[config.mk]
export PLATFORM = asap7
export DESIGN_NAME = mem_request_arbiter
export DESIGN_NICKNAME = d
export VERILOG_FILES = /design/src/rtl/mem_request_arbiter_pkg.sv /design/src/rtl/mem_request_arbiter_pick3.sv /design/src/rtl/mem_request_arbiter.sv
export SDC_FILE = /design/constraint.sdc
export NUM_CORES = 1
export LEC_CHECK = 0
export ABC_AREA = 1
export CAP_MARGIN = 10
export CORE_ASPECT_RATIO = 1.75
export CORE_MARGIN = 2
export CORE_UTILIZATION = 62
export CORNER = BC
export DETAILED_ROUTE_END_ITERATION = 16
export DONT_BUFFER_PORTS = 1
export GPL_TIMING_DRIVEN = 0
export HOLD_SLACK_MARGIN = 10.0
export PLACE_DENSITY = 0.91
export SYNTH_ARGS = -nofsm -noshare
export SYNTH_HDL_FRONTEND = slang
export SYNTH_SLANG_ARGS = --single-unit
[constraint.sdc]
# times in ps, capacitances in fF
create_clock -name clk -period 479 [get_ports clk]
set_input_delay 47.9 -clock clk [delete_from_list [all_inputs] [get_ports clk]]
set_output_delay 47.9 -clock clk [all_outputs]
set_load 2 [all_outputs]
[src/rtl/mem_request_arbiter_pkg.sv]
// Shared constants and types for the memory request arbiter: word width,
// access-size encodings, read/write codes, FSM states and requester ids.
package mem_request_arbiter_pkg;

  localparam int WORD_W = 32;

  localparam logic [2:0] GOAL_BYTE = 3'd1;
  localparam logic [2:0] GOAL_HALF = 3'd2;
  localparam logic [2:0] GOAL_WORD = 3'd4;

  localparam logic RW_READ  = 1'b0;
  localparam logic RW_WRITE = 1'b1;

  typedef enum logic {
    ST_IDLE = 1'b0,
    ST_WAIT = 1'b1
  } arb_state_e;

  typedef enum logic [1:0] {
    SRC_FET   = 2'd0,
    SRC_LOAD  = 2'd1,
    SRC_STORE = 2'd2
  } src_e;

  typedef struct packed {
    logic              valid;
    logic [WORD_W-1:0] addr;
    logic [2:0]        goal;
    logic [WORD_W-1:0] data;
  } slot_t;

  // Unknown size codes are widened to a full word rather than passed through.
  function automatic logic [2:0] legal_goal(input logic [2:0] goal);
    case (goal)
      GOAL_BYTE, GOAL_HALF, GOAL_WORD: return goal;
      default:                         return GOAL_WORD;
    endcase
  endfunction

endpackage

[src/rtl/mem_request_arbiter_pick3.sv]
// Combinational three-way pick: store > load > fetch, with a starvation
// override that lets a waiting fetch jump the queue.
module arb_pick3
  import mem_request_arbiter_pkg::*;
(
  input  logic fet_valid,
  input  logic load_valid,
  input  logic store_valid,
  input  logic fet_starved,
  output logic grant,
  output src_e winner
);

  // NOTE: every output of a combinational block gets a default first, so no
  // path through the block can leave it unassigned and infer a latch.
  always_comb begin
    grant  = fet_valid | load_valid | store_valid;
    winner = SRC_FET;
    if (fet_valid && fet_starved) winner = SRC_FET;
    else if (store_valid)         winner = SRC_STORE;
    else if (load_valid)          winner = SRC_LOAD;
  end

endmodule

[src/rtl/mem_request_arbiter.sv]
// Arbitrates fetch, load and store requests onto a single memory controller
// port, one transaction at a time, with rollback flush of speculative traffic.
module mem_request_arbiter
  import mem_request_arbiter_pkg::*;
#(
  parameter int STARVE_LIMIT = 4
) (
  input  logic              clk,
  input  logic              rst_n,
  input  logic              rob_rollback_in,
  input  logic              fet_request_in,
  input  logic [WORD_W-1:0] fet_address_in,
  output logic              fet_busy_out,
  output logic              fet_ready_out,
  output logic [WORD_W-1:0] fet_instruction_out,
  input  logic              lsb_load_request_in,
  input  logic [WORD_W-1:0] lsb_load_address_in,
  input  logic [2:0]        lsb_load_goal_in,
  output logic              lsb_load_busy_out,
  output logic              lsb_load_ready_out,
  output logic [WORD_W-1:0] lsb_load_data_out,
  input  logic              lsb_store_request_in,
  input  logic [WORD_W-1:0] lsb_store_address_in,
  input  logic [2:0]        lsb_store_goal_in,
  input  logic [WORD_W-1:0] lsb_store_data_in,
  output logic              lsb_store_busy_out,
  output logic              lsb_store_ready_out,
  output logic              mc_request_out,
  output logic              mc_rw_signal_out,
  output logic [WORD_W-1:0] mc_address_out,
  output logic [2:0]        mc_goal_out,
  output logic [WORD_W-1:0] mc_data_out,
  input  logic              mc_ready_in,
  input  logic [WORD_W-1:0] mc_data_in
);

  localparam logic [2:0] STARVE_LIM3 = 3'(STARVE_LIMIT);

  slot_t             fet_slot, load_slot, store_slot, pick_slot;
  arb_state_e        state, state_nx;
  src_e              win_q, pick;
  logic [2:0]        starve_cnt;
  logic              mc_rw_q;
  logic [WORD_W-1:0] mc_addr_q, mc_data_q;
  logic [2:0]        mc_goal_q;
  logic              fet_eff, load_eff, grant, issue, complete, done_cycle;

  // Rollback hides fetch/load from arbitration in the very cycle it flushes them.
  assign fet_eff    = fet_slot.valid  & ~rob_rollback_in;
  assign load_eff   = load_slot.valid & ~rob_rollback_in;
  assign done_cycle = fet_ready_out | lsb_load_ready_out | lsb_store_ready_out;

  assign fet_busy_out       = fet_slot.valid;
  assign lsb_load_busy_out  = load_slot.valid;
  assign lsb_store_busy_out = store_slot.valid;

  arb_pick3 u_pick (
    .fet_valid  (fet_eff),
    .load_valid (load_eff),
    .store_valid(store_slot.valid),
    .fet_starved(starve_cnt == STARVE_LIM3),
    .grant      (grant),
    .winner     (pick)
  );

  always_comb begin
    case (pick)
      SRC_STORE: pick_slot = store_slot;
      SRC_LOAD:  pick_slot = load_slot;
      default:   pick_slot = fet_slot;
    endcase
  end

  // The completion cycle is kept dead so a requester re-arming in it can compete.
  always_comb begin
    state_nx = state;
    issue    = 1'b0;
    complete = 1'b0;
    case (state)
      ST_IDLE: begin
        if (grant && !done_cycle) begin
          issue    = 1'b1;
          state_nx = ST_WAIT;
        end
      end
      ST_WAIT: begin
        if (rob_rollback_in && win_q != SRC_STORE) begin
          state_nx = ST_IDLE;
        end else if (mc_ready_in) begin
          complete = 1'b1;
          state_nx = ST_IDLE;
        end
      end
      default: state_nx = ST_IDLE;
    endcase
  end

  always_comb begin
    mc_request_out   = issue;
    mc_rw_signal_out = mc_rw_q;
    mc_address_out   = mc_addr_q;
    mc_goal_out      = mc_goal_q;
    mc_data_out      = mc_data_q;
    if (issue) begin
      mc_rw_signal_out = (pick == SRC_STORE) ? RW_WRITE : RW_READ;
      mc_address_out   = pick_slot.addr;
      mc_goal_out      = pick_slot.goal;
      mc_data_out      = pick_slot.data;
    end
  end

  // NOTE: state registers use non-blocking assignments so every flop samples
  // the pre-edge values regardless of statement order.
  always_ff @(posedge clk or negedge rst_n) begin
    if (!rst_n) begin
      state               <= ST_IDLE;
      win_q               <= SRC_FET;
      starve_cnt          <= '0;
      fet_slot            <= '0;
      load_slot           <= '0;
      store_slot          <= '0;
      mc_rw_q             <= RW_READ;
      mc_addr_q           <= '0;
      mc_goal_q           <= '0;
      mc_data_q           <= '0;
      fet_ready_out       <= 1'b0;
      lsb_load_ready_out  <= 1'b0;
      lsb_store_ready_out <= 1'b0;
      fet_instruction_out <= '0;
      lsb_load_data_out   <= '0;
    end else begin
      state               <= state_nx;
      fet_ready_out       <= complete && win_q == SRC_FET;
      lsb_load_ready_out  <= complete && win_q == SRC_LOAD;
      lsb_store_ready_out <= complete && win_q == SRC_STORE;

      if (issue) begin
        win_q     <= pick;
        mc_rw_q   <= mc_rw_signal_out;
        mc_addr_q <= pick_slot.addr;
        mc_goal_q <= pick_slot.goal;
        mc_data_q <= pick_slot.data;
        if (pick == SRC_FET)                    starve_cnt <= '0;
        else if (fet_eff && starve_cnt != 3'd7) starve_cnt <= starve_cnt + 3'd1;
      end

      if (complete && win_q == SRC_FET)  fet_instruction_out <= mc_data_in;
      if (complete && win_q == SRC_LOAD) lsb_load_data_out   <= mc_data_in;

      if (rob_rollback_in || (complete && win_q == SRC_FET)) fet_slot.valid <= 1'b0;
      else if (fet_request_in && !fet_slot.valid)
        fet_slot <= '{valid: 1'b1, addr: fet_address_in, goal: GOAL_WORD, data: '0};

      if (rob_rollback_in || (complete && win_q == SRC_LOAD)) load_slot.valid <= 1'b0;
      else if (lsb_load_request_in && !load_slot.valid)
        load_slot <= '{valid: 1'b1, addr: lsb_load_address_in,
                       goal: legal_goal(lsb_load_goal_in), data: '0};

      if (complete && win_q == SRC_STORE) store_slot.valid <= 1'b0;
      else if (lsb_store_request_in && !store_slot.valid)
        store_slot <= '{valid: 1'b1, addr: lsb_store_address_in,
                        goal: legal_goal(lsb_store_goal_in), data: lsb_store_data_in};
    end
  end

endmodule

[asap7_excerpts/config.mk]
# Excerpt of asap7/config.mk
# A value set with ?= is a default, which the design's own settings replace.
export DONT_USE_CELLS          = *x1p*_ASAP7* *xp*_ASAP7*
export DONT_USE_CELLS          += SDF* ICG*
export IO_PLACER_H             ?= M4
export IO_PLACER_V             ?= M5
export MIN_ROUTING_LAYER       ?= M2
export MIN_CLK_ROUTING_LAYER   ?= M4
export MAX_ROUTING_LAYER       ?= M7
[asap7_excerpts/tech.lef]
# Excerpt of asap7/lef/asap7_tech_1x_201209.lef
LAYER M1
  TYPE ROUTING ;
  DIRECTION VERTICAL ;
  PITCH 0.036 ;
  WIDTH 0.018 ;
END M1
LAYER M2
  TYPE ROUTING ;
  DIRECTION HORIZONTAL ;
  WIDTH 0.018 ;
  PITCH 0.045 0.036 ;
END M2
LAYER M3
  TYPE ROUTING ;
  DIRECTION VERTICAL ;
  PITCH 0.036 ;
  WIDTH 0.018 ;
END M3
LAYER M4
  TYPE ROUTING ;
  DIRECTION HORIZONTAL ;
  PITCH 0.048 ;
  WIDTH 0.024 ;
END M4
LAYER M5
  TYPE ROUTING ;
  DIRECTION VERTICAL ;
  PITCH 0.048 ;
  WIDTH 0.024 ;
END M5
LAYER M6
  TYPE ROUTING ;
  DIRECTION HORIZONTAL ;
  PITCH 0.064 ;
  WIDTH 0.032 ;
END M6
LAYER M7
  TYPE ROUTING ;
  DIRECTION VERTICAL ;
  PITCH 0.064 ;
  WIDTH 0.032 ;
  TYPE ROUTING ;
  DIRECTION VERTICAL ;
END M7
# Excerpt of asap7/lef/asap7sc7p5t_28_R_1x_220121a.lef
SITE asap7sc7p5t
  CLASS CORE ;
  SIZE 0.054 BY 0.270 ;
END asap7sc7p5t
[asap7_excerpts/setRC.tcl]
# Excerpt of asap7/setRC.tcl
# Resistance in kohm and capacitance in fF, per um of wire. Final timing uses extracted values instead.
set_layer_rc -layer M2 -resistance 4.62311E-02 -capacitance 1.84542E-01
set_layer_rc -layer M3 -resistance 3.63251E-02 -capacitance 1.53955E-01
set_layer_rc -layer M4 -resistance 2.03083E-02 -capacitance 1.89434E-01
set_layer_rc -layer M5 -resistance 1.93005E-02 -capacitance 1.71593E-01
set_layer_rc -layer M6 -resistance 1.18619E-02 -capacitance 1.76146E-01
set_layer_rc -layer M7 -resistance 1.25311E-02 -capacitance 1.47030E-01
set_wire_rc -signal -resistance 3.23151E-02 -capacitance 1.73323E-01
set_wire_rc -clock -resistance 5.13971E-02 -capacitance 1.44549E-01
[asap7_excerpts/cells.lib]
/* Parts of the Liberty data used for synthesis and timing (excerpt, values as in the source).
   Cells: for some kinds of gate, the type with the most instances after synthesis. It also covers
   part of the worst setup path after layout. Delay tables are given for some arcs of that path. The
   other tables are samples, cut to their first index points. Units and nominal conditions, the same
   in each file, are given once. Everything else is left out. */
/* asap7/lib/NLDM/asap7sc7p5t_AO_RVT_FF_nldm_211120.lib.gz */
library (asap7sc7p5t_AO_RVT_FF_nldm_211120) {
  delay_model : table_lookup;
  capacitive_load_unit (1,ff);
  leakage_power_unit : "1pW";
  time_unit : "1ps";
  voltage_unit : "1V";
  input_threshold_pct_fall : 50;
  input_threshold_pct_rise : 50;
  nom_temperature : 0;
  nom_voltage : 0.77;
  output_threshold_pct_fall : 50;
  output_threshold_pct_rise : 50;
  slew_lower_threshold_pct_fall : 10;
  slew_lower_threshold_pct_rise : 10;
  slew_upper_threshold_pct_fall : 90;
  slew_upper_threshold_pct_rise : 90;
  operating_conditions (PVT_0P77V_0C) {
    process : 1;
    temperature : 0;
    voltage : 0.77;
  }
  lu_table_template (delay_template_7x7_x1) {
    variable_1 : input_net_transition;
    variable_2 : total_output_net_capacitance;
  }
  cell (AOI21x1_ASAP7_75t_R) {
    area : 0.11664;
    pin (Y) {
      direction : output;
      function : "(!A1 * !B) + (!A2 * !B)";
      timing () {
        related_pin : "A1";
        timing_sense : negative_unate;
        timing_type : combinational;
        cell_fall (delay_template_7x7_x1) {
          index_1 ("5, 10, 20, 40, 80, 160, 320");
          index_2 ("0.36, 0.72, 1.44, 2.88, 5.76, 11.52, 23.04");
          values ( \
            "5.51302, 6.27538, 7.81533, 10.717, 16.4825, 28.006, 50.8797", \
            "6.77372, 7.69023, 9.24866, 12.1756, 17.986, 29.4438, 52.3248", \
            "8.44254, 9.59539, 11.6772, 15.1407, 21.0177, 32.4802, 55.4342", \
            "10.4824, 11.9973, 14.7353, 19.315, 26.7816, 38.7361, 61.7303", \
            "13.1093, 15.0136, 18.5546, 24.4104, 34.1951, 49.7309, 74.2689", \
            "16.2209, 18.8144, 23.2146, 30.9291, 43.7946, 63.9627, 95.6894", \
            "19.7663, 23.1971, 29.0165, 39.1292, 55.4806, 82.2676, 123.431" \
          );
        }
      }
    }
    pin (A1) {
      direction : input;
      capacitance : 1.23979;
    }
    pin (A2) {
      direction : input;
      capacitance : 1.08977;
    }
    pin (B) {
      direction : input;
      capacitance : 1.24162;
    }
  }
}
/* asap7/lib/NLDM/asap7sc7p5t_INVBUF_RVT_FF_nldm_220122.lib.gz */
library (asap7sc7p5t_INVBUF_RVT_FF_nldm_211120) {
  lu_table_template (delay_template_7x7_x1) {
    variable_1 : input_net_transition;
    variable_2 : total_output_net_capacitance;
  }
  cell (BUFx4f_ASAP7_75t_R) {
    area : 0.11664;
    pin (Y) {
      direction : output;
      function : "A";
      timing () {
        related_pin : "A";
        timing_sense : positive_unate;
        timing_type : combinational;
        cell_fall (delay_template_7x7_x1) {
          index_1 ("5, 10, 20, 40, 80, 160, 320");
          index_2 ("2.88, 5.76, 11.52, 23.04, 46.08, 92.16, 184.32");
          values ( \
            "12.8191, 15.0062, 18.7808, 25.7411, 39.3084, 66.2967, 120.204", \
            "14.5053, 16.6978, 20.4654, 27.4395, 41.0018, 67.9863, 121.897", \
            "17.5658, 19.7144, 23.497, 30.4303, 44.0261, 70.997, 124.906", \
            "22.1217, 24.4244, 28.3201, 35.3996, 48.9658, 75.9369, 129.852", \
            "28.497, 30.9928, 35.071, 42.2038, 55.8164, 82.6524, 136.587", \
            "37.385, 40.1285, 44.4614, 51.7337, 65.3104, 92.2917, 146.166", \
            "50.1911, 53.2921, 58.1079, 65.806, 79.5884, 106.472, 160.174" \
          );
        }
      }
    }
    pin (A) {
      direction : input;
      capacitance : 1.08995;
    }
  }
  cell (INVx1_ASAP7_75t_R) {
    area : 0.04374;
    leakage_power () {
      value : 32.6162;
    }
    pin (Y) {
      direction : output;
      function : "!A";
    }
    pin (A) {
      direction : input;
      capacitance : 0.683716;
    }
  }
}
/* asap7/lib/NLDM/asap7sc7p5t_OA_RVT_FF_nldm_211120.lib.gz */
library (asap7sc7p5t_OA_RVT_FF_nldm_211120) {
  lu_table_template (delay_template_7x7_x1) {
    variable_1 : input_net_transition;
    variable_2 : total_output_net_capacitance;
  }
  power_lut_template (power_template_7x7_x1) {
    variable_1 : input_transition_time;
    variable_2 : total_output_net_capacitance;
  }
  cell (OAI21x1_ASAP7_75t_R) {
    area : 0.11664;
    leakage_power () {
      value : 91.5746;
    }
    pin (Y) {
      direction : output;
      function : "(!A1 * !A2) + (!B)";
      timing () {
        related_pin : "A1";
        timing_sense : negative_unate;
        timing_type : combinational;
        cell_rise (delay_template_7x7_x1) {
          index_1 ("5, 10, 20, 40, 80, 160, 320");
          index_2 ("0.72, 1.44, 2.88, 5.76, 11.52, 23.04, 46.08");
          values ( \
            "7.6241, 9.54004, 13.247, 20.5936, 35.1885, 64.3767, 122.719", \
            "9.12952, 11.0154, 14.7337, 22.0504, 36.7651, 65.9289, 124.215", \
            "11.6419, 13.9745, 17.9575, 25.3339, 39.8842, 68.9281, 127.262", \
            "15.0582, 18.0923, 23.2044, 31.831, 46.4458, 75.3441, 133.735", \
            "19.9028, 23.8258, 30.5066, 41.588, 58.9753, 88.3953, 146.111", \
            "27.3357, 32.2726, 40.6349, 55.1452, 78.124, 113.971, 172.629", \
            "39.0794, 45.3435, 56.0742, 74.0835, 104.022, 150.002, 223.298" \
          );
        }
      }
      internal_power () {
        related_pin : "B";
        when : "(!A1 * A2)";
        rise_power (power_template_7x7_x1) {
          index_1 ("5, 10");
          index_2 ("0.72, 1.44");
          values ( \
            "0.448331, 0.457", \
            "0.437945, 0.443176" \
          );
        }
      }
    }
    pin (A1) {
      direction : input;
      capacitance : 1.23921;
    }
    pin (A2) {
      direction : input;
      capacitance : 1.07892;
    }
    pin (B) {
      direction : input;
      capacitance : 1.37889;
    }
  }
}
/* asap7/lib/NLDM/asap7sc7p5t_SEQ_RVT_FF_nldm_220123.lib */
library (asap7sc7p5t_SEQ_RVT_FF_nldm_220123) {
  power_lut_template (passive_power_template_7x1) {
    variable_1 : input_transition_time;
  }
  cell (DFFASRHQNx1_ASAP7_75t_R) {
    area : 0.37908;
    leakage_power () {
      value : 190.671;
    }
    pin (QN) {
      direction : output;
      function : "IQN";
    }
    pin (CLK) {
      direction : input;
      capacitance : 0.503152;
      internal_power () {
        when : "(!D * !RESETN * !SETN * !QN)";
        rise_power (passive_power_template_7x1) {
          index_1 ("5, 10, 20");
          values ( \
            "0.3345, 0.32966, 0.324972" \
          );
        }
      }
    }
    pin (D) {
      direction : input;
      capacitance : 0.623429;
    }
    pin (RESETN) {
      direction : input;
      capacitance : 0.802909;
    }
    pin (SETN) {
      direction : input;
      capacitance : 1.16446;
    }
    ff (IQN,IQNN) {
      clear : "!SETN";
      clocked_on : "CLK";
      next_state : "!D";
      preset : "!RESETN";
    }
  }
}
## The excerpt's cells in the synthesized netlist

Cells by type:

| cell type | count | area of all instances (um^2) |
|---|---|---|
| DFFASRHQNx1 | 279 | 105.763 |
| INVx1 | 164 | 7.173 |
| OAI21x1 | 156 | 18.196 |
| AOI21x1 | 110 | 12.830 |
| BUFx4f | 1 | 0.117 |
| types not in the excerpt (20) | 519 | 52.094 |
| all cells | 1229 | 196.174 |

## Worst setup path after layout, arc by arc

Extracted parasitics: loads include the wires, and delays are computed at the effective capacitance, not at the whole load.

| start of the path | value |
|---|---|
| path type | flip-flop to output port |
| clock arrival at the launching flip-flop | 63.5 ps |

Arcs:

| cell type | pins | edges | input wire delay (ps) | input slew (ps) | fanout | load (fF) | arc delay (ps) |
|---|---|---|---|---|---|---|---|
| DFFASRHQNx1 | CLK to QN | rise to fall | 0.0 | 15.4 | 4 | 5.65 | 58.7 |
| OAI21x1 | A1 to Y | fall to rise | 0.8 | 41.3 | 2 | 1.92 | 20.0 |
| BUFx3 | A to Y | rise to rise | 0.0 | 24.1 | 10 | 11.81 | 26.2 |
| OAI21x1 | A2 to Y | rise to fall | 0.6 | 28.0 | 5 | 6.80 | 22.6 |
| BUFx3 | A to Y | fall to fall | 0.2 | 37.4 | 10 | 10.29 | 28.5 |
| BUFx4f | A to Y | fall to fall | 1.3 | 22.8 | 10 | 16.64 | 23.1 |
| AOI21x1 | B to Y | fall to rise | 7.3 | 35.2 | 1 | 4.18 | 25.0 |
| AOI21x1 | A1 to Y | rise to fall | 1.8 | 35.8 | 2 | 3.27 | 19.3 |

| at the end point | value |
|---|---|
| arrival | 299.3 ps |
| data required time | 431.1 ps |
| path slack | 131.8 ps |

==> results.yml <==
timing:
  tightest_slew_ps: 199
  setup_viol: 0
  fin_skew_ps: 9.28
  fin_tns_setup_ps: 0
  fmax_mhz: 2880
  fin_crit_ps: 347
  rsz0062_at_grt: "no"
  hold_viol: 0
  finalCritPeriodShare_pct: 72.5
  slew_headroom_pct: 37.7
  slew_viol_final: 0
final_layout:
  multiInputGateArea_um2: 76.6
  most-common-layout-cells: "BUFx2 (485), DFFASRHQNx1 (279), TIEHIx1 (279)"
  final_common_cell: "BUFx2"
  seq_area_um2: 106
  area_growth_pct: 28.5
  drive_gt1_share_pct: 29.4
  fill_cells: 968
  layout.nets: 2138
  postLayoutCoreUtil_pct: 81.1
  postLayoutCellArea_um2: 252
  antenna_cells: 0
power:
  p_per_area_mw_per_mm2: 15700
  cellLeakagePower_nw: 116
  irDropWorstVdd_v: 0.00476
  finalPower_w: 0.00396
synth:
  ys_seq_area_share_pct: 53.9
  yosys_warnings: 1
  yosysUniqueCellTypes: 25
  netlist_instances: 1229
  ys_ff_latch: 279
  syn-cell-area_um2: 196
  synth.avg_cell_area_um2: 0.160
  async_flop_share_pct: 100
  synth_ff_type: "DFFASRHQNx1"
status:
  status: "complete, no violations"
clock_tree:
  cts_root_buf: "BUFx8"
  cts_sinks: 279
  cts_tree: "done"
  clockBufferDepth: 3
  clk_pin_slew_ps: 25
  numCtsBuffers: 14
  htreeDepth: 1
  clock_latency_ps: 67
global_routing:
  grt_max_degree: 280
  grt_use_total_pct: 13.3
  gr-total-overflow: 0
  grt_pass1_wl_um: 8050
  first_global_vias: 13368
setup_path:
  cp_max_fo: 10
  worstPathCellList: "OAI21x1 -> BUFx3 -> OAI21x1 -> BUFx3 -> BUFx4f -> AOI21x1 -> AOI21x1"
  slowest_stage: "DFFASRHQNx1"
  critical-path-top-delay-family: "compound AO/OA/AOI/OAI gates"
  critPathRequiredTime_ps: 431
  crit_type: "register to primary output"
  slowest_delay_ps: 59
  critPathLaunchType: "register"
  arrival_ps: 299
  critPathCaptureType: "primary output"
  path_buf_inv: 3
placement:
  dpl.hpwl_um: 3820
  port_buffers: 0
  place_congestion: 0.653
  place_area_um2: 213
flow_run:
  drv_cap: 0
floorplanning:
  io_pins: 312
  die_w_um: 17.4
  start_util_pct: 63.1
  core_area_um2: 311
  die_h_um: 27.5
  rows: 86
  dieArea_um2: 480
route:
  drcViolationCount: 0
  dr.first_iter.drc_count: 420
  ant_nets: 0
  drt-pass1-iter-count: 6
  via_per_inst: 7.30
  post_drt_wl_per_cell_um: 2.82
  num_vias: 15644
  finalWirelength_um: 6040
worst_hold_path:
  hold_path.class: "input port to register"
[sequential cells by signal, indices dropped and copies added, names as in the netlist, 2 cells and up]
register / flops
fet_instruction_out: 32
fet_slot: 33
load_slot: 35
lsb_load_data_out: 32
mc_addr_q: 32
mc_data_q: 32
mc_goal_q: 3
starve_cnt: 3
store_slot: 67
win_q: 2
[stage by stage]
| stage | hold WS, ps | setup slack, ps | instances |
|---|---|---|---|
| floorplan | 31.0 | 237 | 1507 |
| global placement | 37.9 | 199 | 1679 |
| detailed placement | 38.3 | 198 | 1679 |
| CTS | -15.3 | 139 | 2044 |
| global route | 9.23 | 127 | 2144 |
| finish | 9.16 | 132 | 2144 |
[logic make-up after synthesis]
| kind of cell | Yosys count | share of synthesized area [%] |
|---|---|---|
| simple gates | 331 | 17.5 |
| buf+inv | 245 | 7.02 |
| flops | 279 | 53.9 |
| compound gates | 373 | 21.6 |
| other cells | 1 | 0.0223 |
[final timing paths]
| kind | endpoint | cells after the start | start | slack [ps] |
|---|---|---|---|---|
| min reg2reg | store_slot[32] | 1 | store_slot[32] | 40 |
| max reg2reg | mc_addr_q[6] | 7 | lsb_store_busy_out | 234 |
| max in group asynchronous | load_slot[39] | 4 | rst_n | 345 |
| max | mc_address_out[5] | 7 | lsb_load_busy_out | 132 |
| min in group asynchronous | mc_data_q[20] | 3 | rst_n | 11 |
| min | fet_slot[51] | 4 | fet_address_in[16] | 9 |
[what timing repair did]
item,CTS,global route
setup buffers,0,0
hold buffers,342,97
hold endpoints to repair,481,124
[metal layers]
metal	track usage, %	up-vias	wire length [um]
M7	0.208	-	0
M3	28.1	2020	3080
M4	6.09	251	1110
M6	0	0	0
M5	4.44	4	347
M1	-	5124	-
M2	26.1	8245	1500
[cell usage after synthesis, drive strengths merged (2+ instances only)]
cell	n	area (um^2)
NAND3	67	10.7
BUF	79	6.47
NAND2	106	9.33
OA21	5	0.510
NOR2	125	11.1
AOI21	110	12.8
NOR3	2	0.321
OAI21	156	18.2
AND3	5	0.437
AND2	24	2.10
INV	166	7.29
AO21	69	6.04
OAI22	32	4.67
DFFASRHQN	279	106
[layout make-up]
type / instances / area share [%]
flip-flops and latches: 279 / 41.9
multi-input cells: 704 / 30.4
repair buffers: 442 / 13.1
tie cells: 279 / 4.84
inverters: 166 / 2.89
plain buffers: 79 / 2.57
clock buffers: 19 / 2.02
well taps: 172 / 1.99
clock inverters: 4 / 0.243
[report_power, final]
group          total (W)  internal, W  switching, W
combinational    0.00180     0.000648       0.00115
sequential       0.00155      0.00130      0.000246
clock           0.000613     0.000304      0.000309
total            0.00396      0.00226       0.00170
[tightest hold or removal path: cells and delay by family]
family / cells / cell delay, ps
buffers and inverters: 2 / 26
and+or+nand+nor: 1 / 10
AOI/OAI and AO/OA: 1 / 6
No activity file was read; power rests on OpenSTA's default activity.
